Note: the PDK is modified. The flow below ran on IHP SG13G2 with a modified .lib file, in which the cells' delays, pin capacitances and power were randomly rescaled. The results are therefore not those of the original IHP SG13G2. The other PDK files (.lef, .gds, wire RC) are unchanged.

**config.mk**
```make
export PLATFORM = ihp-sg13g2
export DESIGN_NAME = uart_prog_loader
export DESIGN_NICKNAME = d
export VERILOG_FILES = /design/src/rtl/uart_prog_loader.sv
export SDC_FILE = /design/constraint.sdc
export NUM_CORES = 1
export LEC_CHECK = 0
export BUFFER_PORTS_ARGS = -buffer_cell sg13g2_buf_2
export CAP_MARGIN = 0
export CORE_ASPECT_RATIO = 1.2
export CORE_MARGIN = 20
export CORE_UTILIZATION = 50
export CTS_BUF_LIST = sg13g2_buf_8
export DETAILED_ROUTE_END_ITERATION = 7
export GPL_ROUTABILITY_DRIVEN = 0
export LIB_FILES = /design/modified/sg13g2_stdcell_typ_1p20V_25C.lib
export PLACE_DENSITY = 0.69
export SYNTH_ARGS = -nofsm -noshare
export SYNTH_HDL_FRONTEND = slang
export SYNTH_SLANG_ARGS = --single-unit
export TNS_END_PERCENT = 5
```
**constraint.sdc**
```tcl
create_clock -name i_clk -period 5.82 [get_ports i_clk]
set_clock_uncertainty 0.1 [all_clocks]
set_input_delay 0.873 -clock i_clk [delete_from_list [all_inputs] [get_ports i_clk]]
set_output_delay 0.873 -clock i_clk [all_outputs]
set_load 0.1 [all_outputs]
```
**src/rtl/uart_prog_loader.sv**
```systemverilog
// UART-fed program memory: 8N1 bytes received while i_load is high are stored at consecutive
// addresses from 0; the CPU reads the memory combinationally through i_pc.
module uart_prog_loader #(
   parameter int UBRR   = 10415,
   parameter int DATA_W = 8,
   parameter int ADDR_W = 5
)(
   input  logic              i_clk,
   input  logic              i_rst_n,
   input  logic              i_rx,
   input  logic              i_load,
   input  logic [ADDR_W-1:0] i_pc,
   output logic [DATA_W-1:0] o_data_out,
   output logic              o_fe,
   output logic              o_busy,
   output logic [ADDR_W:0]   o_wr_count,
   output logic              o_full
);

   localparam int DEPTH = 2**ADDR_W;
   localparam int CNT_W = (UBRR > 1) ? $clog2(UBRR + 1) : 1;
   localparam int BIT_W = (DATA_W > 1) ? $clog2(DATA_W) : 1;
   localparam logic [CNT_W-1:0]  HALF_BIT   = CNT_W'(UBRR / 2);
   localparam logic [CNT_W-1:0]  FULL_BIT   = CNT_W'(UBRR);
   localparam logic [BIT_W-1:0]  LAST_BIT   = BIT_W'(DATA_W - 1);
   localparam logic [ADDR_W:0]   FULL_COUNT = (ADDR_W+1)'(DEPTH);

   typedef enum logic [2:0] {
      S_IDLE,
      S_START,
      S_DATA,
      S_STOP,
      S_WAITHI
   } state_t;

   state_t             r_state;
   logic               r_rxMeta;
   logic               r_rxs;
   logic               r_loadPrev;
   logic [CNT_W-1:0]   r_bcnt;
   logic [BIT_W-1:0]   r_bitIdx;
   logic [DATA_W-1:0]  r_shift;
   logic               r_fe;
   logic [ADDR_W:0]    r_wrCount;
   logic [DATA_W-1:0]  r_mem [DEPTH];

   logic w_full;
   logic w_tick;
   logic w_loadRise;
   logic w_wrEn;

   assign w_full     = (r_wrCount == FULL_COUNT);
   assign w_tick     = (r_bcnt == '0);
   assign w_loadRise = i_load & ~r_loadPrev;
   assign w_wrEn     = i_load && (r_state == S_STOP) && w_tick && r_rxs && !w_full;

   // RX is asynchronous to the clock, so it is resynchronised before any decision uses it.
   always_ff @(posedge i_clk or negedge i_rst_n) begin
      if (!i_rst_n) begin
         r_rxMeta <= 1'b1;
         r_rxs    <= 1'b1;
      end else begin
         r_rxMeta <= i_rx;
         r_rxs    <= r_rxMeta;
      end
   end

   always_ff @(posedge i_clk or negedge i_rst_n) begin
      if (!i_rst_n) begin
         r_state    <= S_IDLE;
         r_loadPrev <= 1'b0;
         r_bcnt     <= '0;
         r_bitIdx   <= '0;
         r_shift    <= '0;
         r_fe       <= 1'b0;
         r_wrCount  <= '0;
      end else begin
         r_loadPrev <= i_load;
         if (!i_load) begin
            r_state <= S_IDLE;
         end else begin
            case (r_state)
               S_IDLE: begin
                  if (!r_rxs) begin
                     r_state <= S_START;
                     r_bcnt  <= HALF_BIT;
                  end
               end
               S_START: begin
                  if (!w_tick) begin
                     r_bcnt <= r_bcnt - CNT_W'(1);
                  end else if (!r_rxs) begin
                     r_state  <= S_DATA;
                     r_bcnt   <= FULL_BIT;
                     r_bitIdx <= '0;
                  end else begin
                     r_state <= S_IDLE;
                  end
               end
               S_DATA: begin
                  if (!w_tick) begin
                     r_bcnt <= r_bcnt - CNT_W'(1);
                  end else begin
                     r_shift <= {r_rxs, r_shift[DATA_W-1:1]};
                     r_bcnt  <= FULL_BIT;
                     if (r_bitIdx == LAST_BIT) begin
                        r_state <= S_STOP;
                     end else begin
                        r_bitIdx <= r_bitIdx + BIT_W'(1);
                     end
                  end
               end
               S_STOP: begin
                  if (!w_tick) begin
                     r_bcnt <= r_bcnt - CNT_W'(1);
                  end else if (r_rxs) begin
                     if (!w_full) begin
                        r_wrCount <= r_wrCount + (ADDR_W+1)'(1);
                     end
                     r_state <= S_IDLE;
                  end else begin
                     r_fe    <= 1'b1;
                     r_state <= S_WAITHI;
                  end
               end
               S_WAITHI: begin
                  // A held-low line (break) must see a high level before a new frame may start.
                  if (r_rxs) begin
                     r_state <= S_IDLE;
                  end
               end
               default: r_state <= S_IDLE;
            endcase
         end
         if (w_loadRise) begin
            r_wrCount <= '0;
            r_fe      <= 1'b0;
         end
      end
   end

   // Program memory keeps its contents across reset so a downloaded program survives a CPU reset.
   always_ff @(posedge i_clk) begin
      if (w_wrEn) begin
         r_mem[r_wrCount[ADDR_W-1:0]] <= r_shift;
      end
   end

   assign o_data_out = r_mem[i_pc];
   assign o_fe       = r_fe;
   assign o_busy     = (r_state != S_IDLE);
   assign o_wr_count = r_wrCount;
   assign o_full     = w_full;

endmodule

```
**ihp-sg13g2_excerpts/config.mk**
```make
# Excerpt of ihp-sg13g2/config.mk
# A value set with ?= is a default, which the design's own settings replace.
export DONT_USE_CELLS += \
sg13g2_lgcp_1 \
sg13g2_sighold \
sg13g2_slgcp_1 \
sg13g2_dfrbp_2
export MIN_ROUTING_LAYER    ?= Metal2
export MAX_ROUTING_LAYER    ?= Metal5
```
**ihp-sg13g2_excerpts/tech.lef**
```lef
# Excerpt of ihp-sg13g2/lef/sg13g2_tech.lef
LAYER Metal1
  TYPE ROUTING ;
  DIRECTION HORIZONTAL ;
  PITCH 0.42 ;
  WIDTH 0.16 ;
END Metal1
LAYER Metal2
  TYPE ROUTING ;
  DIRECTION VERTICAL ;
  PITCH 0.48 ;
  WIDTH 0.20 ;
END Metal2
LAYER Metal3
  TYPE ROUTING ;
  DIRECTION HORIZONTAL ;
  PITCH 0.42 ;
  WIDTH 0.20 ;
END Metal3
LAYER Metal4
  TYPE ROUTING ;
  DIRECTION VERTICAL ;
  PITCH 0.48 ;
  WIDTH 0.20 ;
END Metal4
LAYER Metal5
  TYPE ROUTING ;
  DIRECTION HORIZONTAL ;
  PITCH 0.42 ;
  WIDTH 0.20 ;
END Metal5
# Excerpt of ihp-sg13g2/lef/sg13g2_stdcell.lef
SITE CoreSite
  CLASS CORE ;
  SIZE 0.48 BY 3.78 ;
END CoreSite
```
**ihp-sg13g2_excerpts/setRC.tcl**
```tcl
# Excerpt of ihp-sg13g2/setRC.tcl
# Resistance in kohm and capacitance in pF, per um of wire. Final timing uses extracted values instead.
set_layer_rc -layer Metal2 -resistance 2.53519E-03 -capacitance 1.69121E-04
set_layer_rc -layer Metal3 -resistance 1.54329E-03 -capacitance 1.82832E-04
set_layer_rc -layer Metal4 -resistance 6.31424E-04 -capacitance 1.66454E-04
set_layer_rc -layer Metal5 -resistance 6.84051E-04 -capacitance 8.57431E-05
set_wire_rc -signal -resistance 2.07259E-03 -capacitance 1.73072E-04
set_wire_rc -clock -resistance 2.48603E-03 -capacitance 1.44812E-04
```
**ihp-sg13g2_excerpts/modified/cells.lib**
```liberty
/* Modified .lib (not the original IHP SG13G2 values) */
/* Excerpt of the modified library that the flow read. Cells: for some kinds of gate, the type with
   the most instances after synthesis (run 1). Some cells of the worst setup path after synthesis
   (run 1) are included. Delay tables are given for some arcs of that path, cut to the rows and
   columns near its slews and loads. Of an arc's conditions, only those that set its delay on the
   path are kept. The other tables are samples, cut to their first index points. Other cells,
   attributes and tables are omitted. */
/* /design/modified/sg13g2_stdcell_typ_1p20V_25C.lib (modified) */
library (sg13g2_stdcell_typ_1p20V_25C) {
  delay_model : table_lookup;
  capacitive_load_unit (1,pf);
  leakage_power_unit : "1pW";
  time_unit : "1ns";
  voltage_unit : "1V";
  input_threshold_pct_fall : 50;
  input_threshold_pct_rise : 50;
  nom_voltage : 1.2;
  output_threshold_pct_fall : 50;
  output_threshold_pct_rise : 50;
  slew_lower_threshold_pct_fall : 20;
  slew_lower_threshold_pct_rise : 20;
  slew_upper_threshold_pct_fall : 80;
  slew_upper_threshold_pct_rise : 80;
  power_lut_template (POWER_7x7ds1) {
    variable_1 : input_transition_time;
    variable_2 : total_output_net_capacitance;
  }
  lu_table_template (TIMING_DELAY_7x7ds1) {
    variable_1 : input_net_transition;
    variable_2 : total_output_net_capacitance;
  }
  power_lut_template (passive_POWER_7x1ds1) {
    variable_1 : input_transition_time;
  }
  cell (sg13g2_a21oi_1) {
    area : 9.072;
    cell_leakage_power : 136.228;
    pin (Y) {
      direction : "output";
      function : "!((A1*A2)+B1)";
      max_capacitance : 0.3;
      timing () {
        related_pin : "A1";
        timing_sense : negative_unate;
        timing_type : combinational;
        cell_rise (TIMING_DELAY_7x7ds1) {
          index_1 ("0.0186, 0.0966");
          index_2 ("0.001, 0.0234, 0.039");
          values ( \
            "0.0792782, 0.302008, 0.454164", \
            "0.122775, 0.356864, 0.509736" \
          );
        }
      }
    }
    pin (A1) {
      direction : "input";
      capacitance : 0.00331531;
      rise_capacitance : 0.00328451;
      fall_capacitance : 0.00334611;
    }
    pin (A2) {
      direction : "input";
      capacitance : 0.00335444;
      rise_capacitance : 0.0034054;
      fall_capacitance : 0.00330348;
    }
    pin (B1) {
      direction : "input";
      capacitance : 0.00316612;
      rise_capacitance : 0.00324368;
      fall_capacitance : 0.00308857;
    }
  }
  cell (sg13g2_and2_1) {
    area : 9.072;
    cell_leakage_power : 129.353;
    pin (X) {
      direction : "output";
      function : "(A*B)";
      max_capacitance : 0.3;
      timing () {
        related_pin : "A";
        timing_sense : positive_unate;
        timing_type : combinational;
        cell_rise (TIMING_DELAY_7x7ds1) {
          index_1 ("0.0186, 0.0966");
          index_2 ("0.001, 0.0234");
          values ( \
            "0.0815459, 0.166151", \
            "0.121139, 0.206941" \
          );
        }
      }
    }
    pin (A) {
      direction : "input";
      capacitance : 0.00287309;
      rise_capacitance : 0.00287514;
      fall_capacitance : 0.00287104;
    }
    pin (B) {
      direction : "input";
      capacitance : 0.00286582;
      rise_capacitance : 0.00292613;
      fall_capacitance : 0.0028055;
    }
  }
  cell (sg13g2_buf_1) {
    area : 7.2576;
    cell_leakage_power : 111.42;
    pin (X) {
      direction : "output";
      function : "A";
      max_capacitance : 0.3;
      timing () {
        related_pin : "A";
        timing_sense : positive_unate;
        timing_type : combinational;
        cell_rise (TIMING_DELAY_7x7ds1) {
          index_1 ("0.0186, 0.0966, 0.174, 0.3294, 0.6408");
          index_2 ("0.001, 0.0234, 0.039, 0.0648, 0.108");
          values ( \
            "0.0924437, 0.214486, 0.295537, 0.429323, 0.652802", \
            "0.154332, 0.277564, 0.358747, 0.492323, 0.716145", \
            "0.193046, 0.317649, 0.398678, 0.532479, 0.756001", \
            "0.247209, 0.377029, 0.457906, 0.591102, 0.814362", \
            "0.320024, 0.463155, 0.543338, 0.676365, 0.898795" \
          );
        }
      }
      internal_power () {
        related_pin : "A";
        rise_power (POWER_7x7ds1) {
          index_1 ("0.0186, 0.0966, 0.174");
          index_2 ("0.001, 0.0234");
          values ( \
            "0.00645729, 0.00692059", \
            "0.00615065, 0.00653039", \
            "0.00619358, 0.00647215" \
          );
        }
      }
    }
    pin (A) {
      direction : "input";
      capacitance : 0.00201442;
      rise_capacitance : 0.00204053;
      fall_capacitance : 0.0019883;
    }
  }
  cell (sg13g2_dfrbpq_1) {
    area : 48.9888;
    cell_leakage_power : 296.099;
    pin (Q) {
      direction : "output";
      function : "IQ";
      max_capacitance : 0.3;
      timing () {
        related_pin : "CLK";
        timing_sense : non_unate;
        timing_type : rising_edge;
        cell_rise (TIMING_DELAY_7x7ds1) {
          index_1 ("0.0186, 0.0966");
          index_2 ("0.001, 0.0234, 0.039");
          values ( \
            "0.182885, 0.259221, 0.3099", \
            "0.226843, 0.303851, 0.354667" \
          );
        }
      }
    }
    pin (CLK) {
      direction : "input";
      capacitance : 0.00299125;
      rise_capacitance : 0.0032069;
      fall_capacitance : 0.00273967;
      internal_power () {
        rise_power (passive_POWER_7x1ds1) {
          index_1 ("0.0186, 0.0966, 0.174");
          values ( \
            "0.0153551, 0.0148181, 0.0148548" \
          );
        }
      }
    }
    pin (D) {
      direction : "input";
      capacitance : 0.00153319;
      rise_capacitance : 0.00152229;
      fall_capacitance : 0.0015441;
    }
    pin (RESET_B) {
      direction : "input";
      capacitance : 0.00549359;
      rise_capacitance : 0.00550432;
      fall_capacitance : 0.00548465;
    }
    ff (IQ,IQN) {
      clear : "RESET_B'";
      clocked_on : "CLK";
      next_state : "D";
    }
  }
  cell (sg13g2_inv_1) {
    area : 5.4432;
    cell_leakage_power : 63.6332;
    pin (Y) {
      direction : "output";
      function : "!(A)";
      max_capacitance : 0.3;
      timing () {
        related_pin : "A";
        timing_sense : negative_unate;
        timing_type : combinational;
        cell_fall (TIMING_DELAY_7x7ds1) {
          index_1 ("0.0186, 0.0966, 0.174");
          index_2 ("0.001, 0.0234, 0.039");
          values ( \
            "0.0290303, 0.105336, 0.155648", \
            "0.0579389, 0.172061, 0.227004", \
            "0.0735939, 0.221767, 0.286411" \
          );
        }
      }
    }
    pin (A) {
      direction : "input";
      capacitance : 0.00318287;
      rise_capacitance : 0.00324031;
      fall_capacitance : 0.00312544;
    }
  }
  cell (sg13g2_mux2_1) {
    area : 18.144;
    cell_leakage_power : 206.925;
    pin (X) {
      direction : "output";
      function : "(!S*A0)+(S*A1)";
      max_capacitance : 0.3;
      internal_power () {
        related_pin : "S";
        rise_power (POWER_7x7ds1) {
          index_1 ("0.0186, 0.0966, 0.174");
          index_2 ("0.001, 0.0234, 0.039");
          values ( \
            "0.00717065, 0.00747132, 0.00749305", \
            "0.00709849, 0.00738392, 0.00743005", \
            "0.00707384, 0.00730334, 0.007352" \
          );
        }
      }
    }
    pin (A0) {
      direction : "input";
      capacitance : 0.00291958;
      rise_capacitance : 0.00296416;
      fall_capacitance : 0.00287498;
    }
    pin (A1) {
      direction : "input";
      capacitance : 0.00302884;
      rise_capacitance : 0.00307325;
      fall_capacitance : 0.00298444;
    }
    pin (S) {
      direction : "input";
      capacitance : 0.00530283;
      rise_capacitance : 0.00535142;
      fall_capacitance : 0.00525423;
    }
  }
  cell (sg13g2_mux4_1) {
    area : 38.1024;
    pin (X) {
      direction : "output";
      function : "(A0*(!S0*!S1))+(A1*(S0*!S1))+(A2*(!S0*S1))+(A3*(S0*S1))";
      max_capacitance : 0.3;
      timing () {
        related_pin : "A1";
        timing_sense : positive_unate;
        timing_type : combinational;
        cell_rise (TIMING_DELAY_7x7ds1) {
          index_1 ("0.0186, 0.0966, 0.174");
          index_2 ("0.001, 0.0234");
          values ( \
            "0.198343, 0.316525", \
            "0.251169, 0.369764", \
            "0.292746, 0.412691" \
          );
        }
      }
      timing () {
        related_pin : "S0";
        timing_sense : positive_unate;
        timing_type : combinational;
        when : "(!A2 * A3 * S1)";
        cell_rise (TIMING_DELAY_7x7ds1) {
          index_1 ("0.6408, 1.263, 2.5074");
          index_2 ("0.001, 0.0234");
          values ( \
            "0.43851, 0.578941", \
            "0.565687, 0.731429", \
            "0.729684, 0.935064" \
          );
        }
      }
    }
    pin (A0) {
      direction : "input";
      capacitance : 0.00292152;
      rise_capacitance : 0.00296717;
      fall_capacitance : 0.00287587;
    }
    pin (A1) {
      direction : "input";
      capacitance : 0.00289773;
      rise_capacitance : 0.00294058;
      fall_capacitance : 0.00285489;
    }
    pin (A2) {
      direction : "input";
      capacitance : 0.0029201;
      rise_capacitance : 0.00296394;
      fall_capacitance : 0.00287627;
    }
    pin (A3) {
      direction : "input";
      capacitance : 0.00298495;
      rise_capacitance : 0.00302756;
      fall_capacitance : 0.00294233;
    }
    pin (S0) {
      direction : "input";
      capacitance : 0.00866122;
      rise_capacitance : 0.0103222;
      fall_capacitance : 0.00700025;
    }
    pin (S1) {
      direction : "input";
      capacitance : 0.00526895;
      rise_capacitance : 0.00532697;
      fall_capacitance : 0.00521094;
    }
  }
  cell (sg13g2_nand2_1) {
    area : 7.2576;
    cell_leakage_power : 82.0581;
    pin (Y) {
      direction : "output";
      function : "!(A*B)";
      max_capacitance : 0.3;
      timing () {
        related_pin : "A";
        timing_sense : negative_unate;
        timing_type : combinational;
        cell_rise (TIMING_DELAY_7x7ds1) {
          index_1 ("0.0186, 0.0966, 0.174");
          index_2 ("0.001, 0.0234, 0.039");
          values ( \
            "0.0295334, 0.112918, 0.169125", \
            "0.0568173, 0.168367, 0.226578", \
            "0.0704331, 0.2123, 0.277464" \
          );
        }
      }
    }
    pin (A) {
      direction : "input";
      capacitance : 0.00285707;
      rise_capacitance : 0.00289836;
      fall_capacitance : 0.00281578;
    }
    pin (B) {
      direction : "input";
      capacitance : 0.00294834;
      rise_capacitance : 0.00306507;
      fall_capacitance : 0.0028316;
    }
  }
  cell (sg13g2_nor2_1) {
    area : 7.2576;
    cell_leakage_power : 86.2404;
    pin (Y) {
      direction : "output";
      function : "!(A+B)";
      max_capacitance : 0.3;
      timing () {
        related_pin : "A";
        timing_sense : negative_unate;
        timing_type : combinational;
        cell_rise (TIMING_DELAY_7x7ds1) {
          index_1 ("0.0186, 0.0966, 0.174");
          index_2 ("0.001, 0.0234");
          values ( \
            "0.0725699, 0.299146", \
            "0.113506, 0.352989", \
            "0.13575, 0.399969" \
          );
        }
      }
    }
    pin (A) {
      direction : "input";
      capacitance : 0.0026758;
      rise_capacitance : 0.00265072;
      fall_capacitance : 0.00270088;
    }
    pin (B) {
      direction : "input";
      capacitance : 0.00256877;
      rise_capacitance : 0.00263364;
      fall_capacitance : 0.0025039;
    }
  }
  cell (sg13g2_o21ai_1) {
    area : 9.072;
    cell_leakage_power : 124.107;
    pin (Y) {
      direction : "output";
      function : "!((A1+A2)*B1)";
      max_capacitance : 0.3;
      timing () {
        related_pin : "A2";
        timing_sense : negative_unate;
        timing_type : combinational;
        cell_rise (TIMING_DELAY_7x7ds1) {
          index_1 ("0.0186, 0.0966, 0.174");
          index_2 ("0.0648, 0.108, 0.18");
          values ( \
            "0.626385, 0.996568, 1.61367", \
            "0.671507, 1.04254, 1.65959", \
            "0.715608, 1.08663, 1.70412" \
          );
        }
      }
    }
    pin (A1) {
      direction : "input";
      capacitance : 0.0028321;
      rise_capacitance : 0.00290991;
      fall_capacitance : 0.00275429;
    }
    pin (A2) {
      direction : "input";
      capacitance : 0.0028061;
      rise_capacitance : 0.00296313;
      fall_capacitance : 0.00264907;
    }
    pin (B1) {
      direction : "input";
      capacitance : 0.00269609;
      rise_capacitance : 0.00277168;
      fall_capacitance : 0.0026205;
    }
  }
  cell (sg13g2_or4_1) {
    area : 14.5152;
    cell_leakage_power : 135.279;
    pin (X) {
      direction : "output";
      function : "(A+B+C+D)";
      max_capacitance : 0.3;
      timing () {
        related_pin : "A";
        timing_sense : positive_unate;
        timing_type : combinational;
        cell_rise (TIMING_DELAY_7x7ds1) {
          index_1 ("0.0186, 0.0966, 0.174");
          index_2 ("0.001, 0.0234");
          values ( \
            "0.131722, 0.267522", \
            "0.215729, 0.35123", \
            "0.273778, 0.411688" \
          );
        }
      }
    }
    pin (A) {
      direction : "input";
      capacitance : 0.00251021;
      rise_capacitance : 0.00252299;
      fall_capacitance : 0.00249744;
    }
    pin (B) {
      direction : "input";
      capacitance : 0.00242224;
      rise_capacitance : 0.00245628;
      fall_capacitance : 0.0023882;
    }
    pin (C) {
      direction : "input";
      capacitance : 0.00239046;
      rise_capacitance : 0.00243991;
      fall_capacitance : 0.00234102;
    }
    pin (D) {
      direction : "input";
      capacitance : 0.00231082;
      rise_capacitance : 0.00241197;
      fall_capacitance : 0.00220967;
    }
  }
  cell (sg13g2_tiehi) {
    area : 7.2576;
    cell_leakage_power : 55.1628;
    pin (L_HI) {
      direction : "output";
      function : "1";
    }
  }
  cell (sg13g2_xor2_1) {
    area : 14.5152;
    cell_leakage_power : 205.147;
    pin (X) {
      direction : "output";
      function : "(A^B)";
      max_capacitance : 0.3;
      timing () {
        related_pin : "A";
        timing_sense : non_unate;
        timing_type : combinational;
        cell_rise (TIMING_DELAY_7x7ds1) {
          index_1 ("0.0186, 0.0966, 0.174");
          index_2 ("0.001, 0.0234, 0.039");
          values ( \
            "0.0927874, 0.301254, 0.444032", \
            "0.137997, 0.353552, 0.496795", \
            "0.165663, 0.397575, 0.542017" \
          );
        }
      }
    }
    pin (A) {
      direction : "input";
      capacitance : 0.00482603;
      rise_capacitance : 0.00488347;
      fall_capacitance : 0.00476858;
    }
    pin (B) {
      direction : "input";
      capacitance : 0.00431391;
      rise_capacitance : 0.00438209;
      fall_capacitance : 0.00424574;
    }
  }
}
```
The following results are with the modified .lib, not the original.
; The excerpt's cells in the synthesized netlist (run 1)
[synth_cell_usage]
columns = lib_cell, n, area_um2
row1 = dfrbpq_1, 294, 14402.7
row2 = mux2_1, 275, 4989.6
row3 = mux4_1, 77, 2933.9
row4 = buf_1, 62, 450.0
row5 = nor2_1, 30, 217.7
row6 = o21ai_1, 26, 235.9
row7 = nand2_1, 22, 159.7
row8 = inv_1, 16, 87.1
row9 = a21oi_1, 15, 136.1
row10 = and2_1, 14, 127.0
row11 = xor2_1, 5, 72.6
row12 = or4_1, 2, 29.0
row13 = tiehi, 1, 7.3
row14 = other types (23), 139, 1681.6
row15 = total, 978, 25530.1

; Slew, load and delay along the worst setup path after synthesis (run 1)
; No wires, ideal clock.
[synth_launch]
kind = input to output
input_arrival_ns = 0.8730
[synth_path_arcs]
columns = lib_cell, arc, edge_in_out, input_transition_ns, load_pF, arc_delay_ns
row1 = buf_1, A->X, rise->rise, 0.0000, 0.0350, 0.2599
row2 = buf_1, A->X, rise->rise, 0.2800, 0.0882, 0.6936
row3 = mux4_1, S0->X, rise->rise, 0.6806, 0.0029, 0.4590
row4 = mux4_1, A1->X, rise->rise, 0.0767, 0.0032, 0.2496
row5 = inv_1, A->Y, rise->fall, 0.0698, 0.0026, 0.0555
row6 = o21ai_1, A2->Y, fall->rise, 0.0362, 0.1000, 0.9383
[synth_capture]
t_arrival_ns = 3.5289
required_time_ns = 4.8470
slack_ns = 1.3181

The following results are with the modified .lib, not the original.
==> Flow_metrics.wiki, run 1 <==
{| class="wikitable"
! Metric !! Value
|-
| Routed Wire Length || 41.4 mm
|-
| Post-placement setup slack || 1170 ps
|-
| Arrival @ worst endpoint || 3630 ps
|-
| Antenna Nets Post-Route || 0
|-
| Routed via count || 7837
|-
| Post-synthesis cell area || 25500 sq um
|-
| Tapcell count || 0
|-
| Endpoints failing hold || 0
|-
| Area of the die || 70800 sq um
|-
| Critical-path maximum fanout || 8
|-
| Unique cell type count in the Yosys netlist || 36
|-
| Required time of the critical path || 4850 ps
|-
| Most frequently used flop master after synthesis || sg13g2_dfrbpq_1
|-
| Vertical die dimension || between 200 and 300 microns
|-
| Pins Over Slew Limit || 0
|-
| Setup TNS Final || 0 ps
|-
| Cell count after placement || 1224
|-
| Boundary Pins || 26
|-
| Flops & latches, synth || 294
|-
| Clock tree from TritonCTS || done
|-
| Capture point of the worst path || o_data_out[3]
|-
| Critical Path End Type || output pin
|-
| Number of global-route vias before repair || 8682
|-
| CP Class || in2out
|-
| Detailed Place HPWL || 30.2 mm
|-
| Number of H-tree levels || 3
|-
| Reg-to-reg critical path startpoint || r_bcnt[1]
|-
| Root buf cell || sg13g2_buf_8
|-
| Number of non-filler instances in the completed layout || 1274
|-
| Reported leakage power || 1380 nW
|-
| Iteration-0 DRC count of the detailed router || 293
|-
| Reg2Reg Capture Point || r_mem[23][4]
|-
| First-pass GRT wire length || about 63 mm
|-
| Final Worst Setup Slack || roughly 1200 ps
|-
| Number of buffers inserted during clock tree synthesis || 46
|-
| Power per standard cell area || 180 nW/um^2
|-
| Setup slack of the worst register-to-register path || 2390 ps
|-
| Antenna violations before repair || 0
|-
| Clk buf depth || 3
|-
| Kind of path behind the tightest hold check || reg2reg
|-
| Input/output buffers || 25
|-
| Number of cells on the critical path || 7
|-
| Number of post-CTS setup repair buffers || 0
|-
| Status || completed
|-
| Yosys warning count || 1
|-
| Start point of the critical path || i_pc[2]
|-
| Std cell rows || 64
|-
| Portion of the post-synthesis area used by sequential elements || 0.564
|-
| Core area || 49800 sq um
|-
| Ant diodes || 0
|-
| Share of final-layout standard cells stronger than drive strength 1 || 0.0714
|-
| RSZ-0062 raised after global routing || no
|-
| Kind of cell adding the most delay to the critical path || buffers and inverters
|-
| Pins over their fanout limit || 0
|-
| Initial standard-cell utilization of the core || 0.512
|-
| Cell chain of the critical path || buf_2, buf_8, buf_1, mux4_1, mux4_1, mux2_1, buf_2
|-
| CTS sink cnt || roughly 290
|-
| # setup viols final || 0
|-
| Global-route total usage across every layer || 0.0780
|-
| Mean Syn Cell Area || 26.1 sq um
|-
| Count of cells along the worst register-to-register path || 6
|-
| Gate count after technology mapping || 978
|-
| CP max-delay cell || sg13g2_buf_1
|-
| Delay of the slowest cell on the worst path || 610 ps
|-
| Overflow after GRT || 0
|-
| Largest net degree at the start of global routing || 9
|-
| Sum of buffers and inverters on the critical path || 4
|-
| Total power consumption of the routed design || 5.09 mW
|-
| Router iterations before antenna repair || 4
|-
| Die Width || ~250 microns
|-
| Highest Clock Rate || 217 MHz
|-
| Time the worst path needs with I/O delays and setup || 4600 ps
|-
| Maxcap violations || 0
|-
| Post-detailed-route via-to-cell ratio || just over 6
|-
| Launching element type of the critical path || input port
|-
| Slew at the pin closest to its max-slew limit || 1100 ps
|-
| Slew margin rel. || 0.560
|-
| Highest ir drop seen on vdd || ~2.5 mV
|-
| Total number of nets in the final design || between 1000 and 1500
|-
| Number of remaining DRC errors || 0
|-
| Hold_buf cts || 0
|-
| Drt wl/cell || around 32 microns
|-
| Syn-to-layout area delta || 10.5%
|-
| Clock insertion delay at the later pin of the skew report || 600 ps
|-
| Final period util || 0.791
|-
| Resized Gates After CTS || 0
|-
| Clock transition at path regs || 60 ps
|}
-- final cells by class --
cell class | count | area (sq um)
repair buffers | 106 | 873
clock inverters | 1 | 7.26
inverters | 16 | 87.1
multi-input cells | 552 | 9840
flip-flops and latches | 294 | 14400
tie cells | 256 | 1860
fillers | 2488 | 21600
clock buffers | 49 | 1160
-- power by group --
group | total (mW) | internal, mW | switching [mW]
Sequential | 3.77 | 3.76 | 0.00337
Clock | 1.20 | 0.695 | 0.502
Combinational | 0.124 | 0.0597 | 0.0642
-- metrics by stage --
stage / area (sq um) / hold WS, ps / util
floorplan: 27400 / 116 / -
global placement: 27100 / 117 / 0.543
detailed placement: 27100 / 120 / 0.543
CTS: 28200 / 141 / 0.566
global route: 28200 / 150 / 0.566
finish: 28200 / 138 / 0.566
-- how the worst min path moves through the flow --
stage                   from  endpoint  slack, ps  cells after the start
floorplan           r_rxMeta     r_rxs        120                      0
global placement    r_rxMeta     r_rxs        120                      0
detailed placement  r_rxMeta     r_rxs        120                      0
CTS                 r_rxMeta     r_rxs        140                      0
global route        r_rxMeta     r_rxs        150                      0
finish              r_rxMeta     r_rxs        140                      0
-- state kept, by name, summed over array words and instances (netlist names), 3 cells and up --
signal and cells:
r_state 3, r_bitIdx 3, r_bcnt 14, r_mem 256, r_shift 8, o_wr_count 6
-- metal layers --
metal	wire length, microns	vias up	track usage
Metal1	-	4192	-
Metal2	22800	3565	0.198
Metal3	18000	78	0.123
Metal4	485	2	0
Metal5	12	-	0
-- Yosys cell counts, drive strengths merged, types with 2 or more instances --
cell | n | area (sq um)
nand2 | 23 | 171
o21ai | 26 | 236
or4 | 2 | 29.0
and4 | 5 | 72.6
nor2b | 8 | 72.6
nand3 | 18 | 163
a21oi | 16 | 151
nor4 | 4 | 65.3
nand2b | 9 | 81.6
mux2 | 275 | 4990
nor2 | 30 | 218
inv | 16 | 87.1
a21o | 3 | 38.1
a22oi | 8 | 86.8
buf | 115 | 1200
nor3 | 13 | 140
and3 | 4 | 50.8
and2 | 14 | 127
dfrbpq | 294 | 14400
mux4 | 77 | 2930
nand4 | 8 | 87.1
xor2 | 5 | 72.6
-- cells in the final DEF, fill, tap and decap left out, types with 2 or more instances in the layout --
cell type	count
sg13g2_dfrbpq_1	294
sg13g2_mux2_1	275
sg13g2_tiehi	256
sg13g2_mux4_1	77
sg13g2_buf_1	73
sg13g2_buf_8	52
sg13g2_nor2_1	30
sg13g2_buf_2	30
sg13g2_o21ai_1	26
sg13g2_nand2_1	22
sg13g2_nand3_1	18
sg13g2_inv_1	16
sg13g2_a21oi_1	15
sg13g2_and2_1	14
sg13g2_nor3_1	10
sg13g2_nand2b_1	9
sg13g2_nor2b_1	8
sg13g2_a22oi_1	8
sg13g2_nand4_1	8
sg13g2_and4_1	5
sg13g2_xor2_1	5
sg13g2_nor3_2	3
sg13g2_and3_1	3
sg13g2_a21o_1	3
sg13g2_nor4_2	2
sg13g2_or4_1	2
sg13g2_nor4_1	2
-- cell families (layout without fill, tap and decap cells) --
kind of cell / count (synthesis) / in the layout / share of synthesized area
flip-flops: 294 / 294 / 0.564
buffers and inverters: 131 / 172 / 0.0503
AO/OA/AOI/OAI: 54 / 54 / 0.0206
other: 1 / 256 / 0.000284
multiplexers: 352 / 352 / 0.310
AND/OR/NAND/NOR: 140 / 140 / 0.0509
XOR/XNOR: 6 / 6 / 0.00341
Power figures use the tool's default switching activity.
==> run 2: changes to the inputs <==
ABC_AREA = 1   (was not set)
PLACE_DENSITY = 0.71   (was 0.69)
clock period = 4.19 ns   (was 5.82 ns; I/O delays follow)
The following results are with the modified .lib, not the original.
==> run 2 against run 1 <==
Compared with the run above:
- sequential power rose by 41%
- largest power group unchanged
- final area rose by 7.4%
- die area rose by 2.9%
- critical endpoint is now o_data_out[4]
- clock power rose by 39%
- power rose by 46%
==> Flow_metrics.wiki, run 2 <==
{| class="wikitable"
! Metric !! Value
|-
| CP Class || in2out
|-
| Area leader, netlist || sg13g2_dfrbpq_1
|-
| Routed Wire Length || 53.0 mm
|-
| Required time of the critical path || about 3500 ps
|-
| Metal4 Routed Length || 2.53 mm
|-
| Final core area utilization || 0.590
|-
| Root buf cell || sg13g2_buf_8
|-
| Hold Path Stages || 2
|-
| Antenna Nets Post-Route || 0
|-
| Pins Over Slew Limit || 0
|-
| Wire length on Metal3 || 22.5 mm
|-
| Core area || 51400 sq um
|-
| Status || completed
|-
| Cell count after placement || 2050
|-
| CTS sink cnt || 294
|-
| Highest Clock Rate || around 250 MHz
|-
| Router iterations before antenna repair || 4
|-
| Time the worst path needs with I/O delays and setup || 3990 ps
|-
| Count of cells along the worst register-to-register path || 12
|-
| Number of remaining DRC errors || 0
|-
| RSZ-0062 raised after global routing || no
|-
| Syn-to-layout area delta || 14.9%
|-
| Share of the synthesized area in the top cell type || 0.546
|-
| Most frequently used flop master after synthesis || sg13g2_dfrbpq_1
|-
| Start point of the worst min-delay path || i_rx
|-
| Power per standard cell area || 245 nW/um^2
|-
| Post-detailed-route via-to-cell ratio || 5.92
|-
| Reported leakage power || 1340 nW
|-
| Top post-synthesis cells by area || sg13g2_dfrbpq_1 55%, sg13g2_o21ai_1 15%, sg13g2_nand2_1 10%
|-
| Post-placement setup slack || 262 ps
|-
| Area of the die || 72900 sq um
|-
| Total power consumption of the routed design || 7.43 mW
|-
| CP max-delay cell || sg13g2_nor2b_1
|-
| Worst hold margin || between 100 and 150 ps
|-
| Initial standard-cell utilization of the core || 0.513
|-
| Final Worst Setup Slack || 196 ps
|-
| Reg-to-reg critical path startpoint || r_bcnt[0]
|-
| Hold endpoint || r_rxMeta
|-
| Vertical die dimension || 292 microns
|-
| Final period util || 0.953
|-
| Input/output buffers || 25
|-
| Drt wl/cell || 25.2 microns
|-
| Portion of the post-synthesis area used by sequential elements || 0.546
|-
| Hold_buf cts || 0
|-
| Antenna violations before repair || 0
|-
| Post-route standard cell area excluding fillers || slightly above 30000 sq um
|-
| Number of non-filler instances in the completed layout || 2101
|-
| Detailed Place HPWL || 41.1 mm
|-
| Yosys warning count || 1
|-
| Boundary Pins || 26
|-
| Ant diodes || 0
|-
| Global-route total usage across every layer || 0.0951
|-
| Clock transition at path regs || 60 ps
|-
| Most repeated cell in the gate-level netlist after synthesis || sg13g2_o21ai_1
|-
| Delay of the slowest cell on the worst path || 410 ps
|-
| Clock tree from TritonCTS || done
|-
| Tapcell count || 0
|-
| Arrival @ worst endpoint || 3270 ps
|-
| Total number of nets in the final design || 2108
|-
| Std cell rows || 65
|-
| Critical-path maximum fanout || 8
|-
| Highest-count cells in the layout ignoring fill and taps || 422 x sg13g2_o21ai_1, 370 x sg13g2_nand2_1, 294 x sg13g2_dfrbpq_1
|-
| # setup viols final || 0
|-
| Overflow after GRT || 0
|-
| Gate count after technology mapping || 1697
|-
| Highest ir drop seen on vdd || 3.48 mV
|-
| Post-Place Cell Area || 29100 sq um
|-
| Unique cell type count in the Yosys netlist || 26
|-
| Cell chain of the critical path || buf_2, buf_1, buf_1, nand3_1, nand3_1, a21oi_1, nand2b_1, nor2_1, nor2b_1, buf_16
|-
| Mean Syn Cell Area || 15.6 sq um
|-
| Maxcap violations || 0
|-
| Number of global-route vias before repair || 12087
|-
| Largest register FFs || 256
|-
| Critical Path End Type || output pin
|-
| Clock insertion delay at the later pin of the skew report || 600 ps
|-
| Share of final-layout standard cells stronger than drive strength 1 || 0.0576
|-
| Setup slack of the worst register-to-register path || 570 ps
|-
| Number of H-tree levels || 3
|-
| Flops & latches, synth || 294
|-
| Length of routed wiring on Metal2 || 28.0 mm
|-
| First-pass GRT wire length || between 80 and 90 mm
|-
| Top cells by count, synth || 422 x sg13g2_o21ai_1, 370 x sg13g2_nand2_1, 294 x sg13g2_dfrbpq_1
|-
| Endpoints failing hold || 0
|-
| Setup TNS Final || 0 ps
|-
| Slew at the pin closest to its max-slew limit || 981 ps
|-
| Final-layout fill cell count || 2806
|-
| Reg2Reg Capture Point || r_mem[29][6]
|-
| Kind of cell adding the most delay to the critical path || buffers and inverters
|-
| Slew margin rel. || 0.609
|-
| Most common cell after layout, fill and taps aside || sg13g2_o21ai_1
|-
| Pins over their fanout limit || 0
|-
| Clk buf depth || 3
|-
| Sum of buffers and inverters on the critical path || 4
|-
| Largest net degree at the start of global routing || 9
|-
| Iteration-0 DRC count of the detailed router || between 600 and 700
|-
| Routed via count || 12447
|-
| Launching element type of the critical path || input port
|-
| Die Width || ~250 microns
|-
| Post-synthesis cell area || 26400 sq um
|-
| Number of buffers inserted during clock tree synthesis || between 40 and 50
|-
| Kind of path behind the tightest hold check || in2reg
|}
## run 2: final cells by class
type,count,area [sq um],share of cell area
sequential,294,14400,0.475
multi-input combinational,1133,9790,0.323
timing repair buffer,257,2500,0.0826
tie,256,1860,0.0613
clock buffer,49,1160,0.0381
inverter,111,604,0.0199
clock inverter,1,7.26,0.000239
## run 2: how the worst max path moves through the flow
stage | to | cells past startpoint | start
after floorplan | o_data_out[0] | 10 | i_pc[2]
after global placement | o_data_out[1] | 12 | i_pc[2]
after detailed placement | o_data_out[1] | 12 | i_pc[2]
after CTS | o_data_out[1] | 12 | i_pc[2]
after global routing | o_data_out[7] | 13 | i_pc[0]
final | o_data_out[4] | 10 | i_pc[0]
## run 2: logic make-up (layout without fill, tap and decap cells)
kind of cell | after synthesis | after routing | synth area share
xor gates and xnor gates | 9 | 9 | 0.00495
other | 1 | 256 | 0.000275
DFF | 294 | 294 | 0.546
AOI/OAI and AO/OA | 520 | 520 | 0.183
and+or+nand+nor | 604 | 604 | 0.182
buffers and inverters | 269 | 418 | 0.0838
## run 2: per-layer routing
metal,share of wire,vias to the layer above,GRT usage
Metal2,0.53,5662,0.240
Metal5,0.00045,-,0
Metal3,0.42,353,0.146
Metal4,0.048,3,0.00488
Metal1,-,6429,-
## run 2: repair_timing
action / 4_1_cts / 5_1_grt
resized for setup: 0 / 1
endpoints found under the hold margin: 0 / 0
setup endpoints to repair: 0 / 32
setup buffers: 0 / 1
## run 2: power breakdown
part | switching [mW] | internal (mW)
Clock | 0.706 | 0.965
Combinational | 0.291 | 0.153
Sequential | 0.0196 | 5.29
==> run 3: changes to the inputs <==
SETUP_SLACK_MARGIN = 0.5   (was not set)
The following results are with the modified .lib, not the original.
==> run 3 against run 2 <==
Compared with the run above:
- hold slack got worse by 5.0 ps
- flip-flop and latch count stayed put
- utilization is 1.5 points higher
- power grew 0.48%
- clock-buffer cell count stayed put
- critical path depth up 1
- sequential power about the same
- clock power hardly changed
- final cell count increased by 1.9%
- critical path type unchanged
- largest cell class unchanged
==> Flow_metrics.wiki, run 3 (same netlist as run 2, synthesis figures left out) <==
{| class="wikitable"
! Metric !! Value
|-
| Maxcap violations || 0
|-
| Highest Clock Rate || 276 MHz
|-
| Start point of the worst min-delay path || i_rx
|-
| Tapcell count || 0
|-
| Vertical die dimension || slightly below 300 microns
|-
| Root buf cell || sg13g2_buf_8
|-
| Input/output buffers || 25
|-
| Switching power share of the total || 0.138
|-
| Final-layout fill cell count || roughly 2700
|-
| Detailed Place HPWL || about 41 mm
|-
| Drt wl/cell || 25.5 microns
|-
| Hold_buf cts || 0
|-
| Largest register FFs || 256
|-
| Time the worst path needs with I/O delays and setup || 3620 ps
|-
| Most common cell after layout, fill and taps aside || sg13g2_o21ai_1
|-
| Clock transition at path regs || 60 ps
|-
| Number of H-tree levels || 3
|-
| Overflow after GRT || 0
|-
| Arrival @ worst endpoint || 2890 ps
|-
| Highest-count cells in the layout ignoring fill and taps || 422 x sg13g2_o21ai_1, 366 x sg13g2_nand2_1, 289 x sg13g2_dfrbpq_1
|-
| Area of the die || 72900 sq um
|-
| NetSw || 1.03 mW
|-
| Pins Over Slew Limit || 0
|-
| Std cell rows || 65
|-
| Reg2Reg Capture Point || r_mem[10][6]
|-
| Endpoints failing hold || 0
|-
| Kind of cell adding the most delay to the critical path || buffers and inverters
|-
| Highest ir drop seen on vdd || 4.33 mV
|-
| Share of power burned in registers || 0.712
|-
| Core area || slightly above 50000 sq um
|-
| Routed via count || 12757
|-
| Setup TNS Final || 0 ps
|-
| Status || completed
|-
| Power per standard cell area || roughly 240 nW/um^2
|-
| Total number of nets in the final design || 2146
|-
| Cell chain of the critical path || buf_2, inv_4, buf_8, buf_8, buf_2, a21oi_1, o21ai_1, nand3_1, nand3_1, nor2b_2, buf_16
|-
| Setup slack of the worst register-to-register path || a little under 700 ps
|-
| Delay of the slowest cell on the worst path || ~330 ps
|-
| Share of final-layout standard cells stronger than drive strength 1 || 0.0897
|-
| Syn-to-layout area delta || 17.8%
|-
| Combinational power share || 0.063
|-
| Number of remaining DRC errors || 0
|-
| Iteration-0 DRC count of the detailed router || 764
|-
| Routed Wire Length || 54.7 mm
|-
| CP max-delay cell || sg13g2_nand3_1
|-
| Reg-to-reg critical path startpoint || r_bcnt[1]
|-
| Hold Path Stages || 2
|-
| Slew margin rel. || 0.543
|-
| Clk buf depth || 3
|-
| Final period util || 0.864
|-
| Clk pwr share || 0.225
|-
| Count of cells along the worst register-to-register path || 12
|-
| Clock insertion delay at the later pin of the skew report || 610 ps
|-
| Router iterations before antenna repair || 4
|-
| Number of global-route vias before repair || around 12000
|-
| Largest net degree at the start of global routing || 9
|-
| Die Width || roughly 250 microns
|-
| Reported leakage power || 1320 nW
|-
| Wire length on Metal3 || 23.3 mm
|-
| Pins over their fanout limit || 0
|-
| Antenna Nets Post-Route || 0
|-
| Final core area utilization || 0.605
|-
| Clock tree from TritonCTS || done
|-
| Post-detailed-route via-to-cell ratio || 5.96
|-
| Hold endpoint || r_rxMeta
|-
| Metal4 Routed Length || 2.88 mm
|-
| Global-route total usage across every layer || 0.0971
|-
| Boundary Pins || 26
|-
| Number of buffers inserted during clock tree synthesis || 46
|-
| Launching element type of the critical path || input port
|-
| # setup viols final || 0
|-
| Critical Path End Type || output pin
|-
| Kind of path behind the tightest hold check || in2reg
|-
| Required time of the critical path || 3460 ps
|-
| Initial standard-cell utilization of the core || 0.513
|-
| Antenna violations before repair || 0
|-
| Ant diodes || 0
|-
| Slew at the pin closest to its max-slew limit || 1140 ps
|-
| CTS sink cnt || 294
|-
| Sum of buffers and inverters on the critical path || 6
|-
| Critical-path maximum fanout || 7
|-
| Power Internal || approximately 6.4 mW
|-
| Length of routed wiring on Metal2 || 28.5 mm
|-
| CP Class || in2out
|-
| First-pass GRT wire length || 82.8 mm
|-
| RSZ-0062 raised after global routing || yes
|}
## run 3: worst max-delay path by stage
| stage | slack, ps | from | endpoint | depth (start not counted) |
|---|---|---|---|---|
| 2_1_floorplan | 260 | i_pc[2] | o_data_out[1] | 9 |
| 3_3_place_gp | 180 | i_pc[0] | o_data_out[4] | 11 |
| 3_5_place_dp | 120 | i_pc[0] | o_data_out[4] | 11 |
| 4_1_cts | 270 | r_bcnt[0] | r_mem[21][7] | 12 |
| 5_1_grt | 410 | r_bcnt[1] | r_mem[13][7] | 12 |
| 6_report | 570 | i_pc[2] | o_data_out[0] | 11 |
## run 3: worst reg2reg max path: stages, from the launching register on
cell             delay [ps]
sg13g2_dfrbpq_2         240
sg13g2_nor2_2           130
sg13g2_nand4_1          330
sg13g2_nor3_2           320
sg13g2_nand4_1          300
sg13g2_nor2b_2          230
sg13g2_nand3_1          210
sg13g2_nor2b_2          150
sg13g2_buf_8            260
sg13g2_buf_8            200
sg13g2_nand3_1          340
sg13g2_buf_8            380
sg13g2_o21ai_1          140
## run 3: through the flow
stage	hold slack [ps]	instances	setup slack, ps	power, mW	area [sq um]
finish	95.6	2140	572	7.47	31100
global route	54.0	2140	407	7.62	31100
CTS	59.2	2102	271	7.45	30400
detailed placement	124	2049	123	5.87	29100
global placement	126	2049	180	5.86	29100
floorplan	116	1952	260	5.72	28300
## run 3: layout make-up
type	instances	area [sq um]	share of cell area
clock buffer	49	1160	0.0372
clock inverter	2	10.9	0.000350
inverter	111	621	0.0199
multi-input combinational	1133	9820	0.316
sequential	294	14400	0.463
tie	256	1860	0.0597
timing repair buffer	295	3230	0.104
## run 3: per-layer routing
layer | global-route usage | part of all wire | up-vias
Metal5 | 0 | 0 | -
Metal4 | 0.00327 | 0.053 | 0
Metal3 | 0.150 | 0.43 | 440
Metal2 | 0.245 | 0.52 | 5817
Metal1 | - | - | 6500
## run 3: what timing repair did
action / 4_1_cts / 5_1_grt
pin swaps: 0 / 16
setup endpoints to repair: 86 / 255
gates resized for setup: 17 / 84
setup buffers: 2 / 38
## run 3: power groups by stage
stage	Sequential, mW	Clock, mW	Combinational (mW)
6_report	5.32	1.68	0.470
3_3_place_gp	5.42	0	0.437
2_1_floorplan	5.41	0	0.301
5_1_grt	5.31	1.79	0.516
3_5_place_dp	5.42	0	0.444
4_1_cts	5.31	1.69	0.449
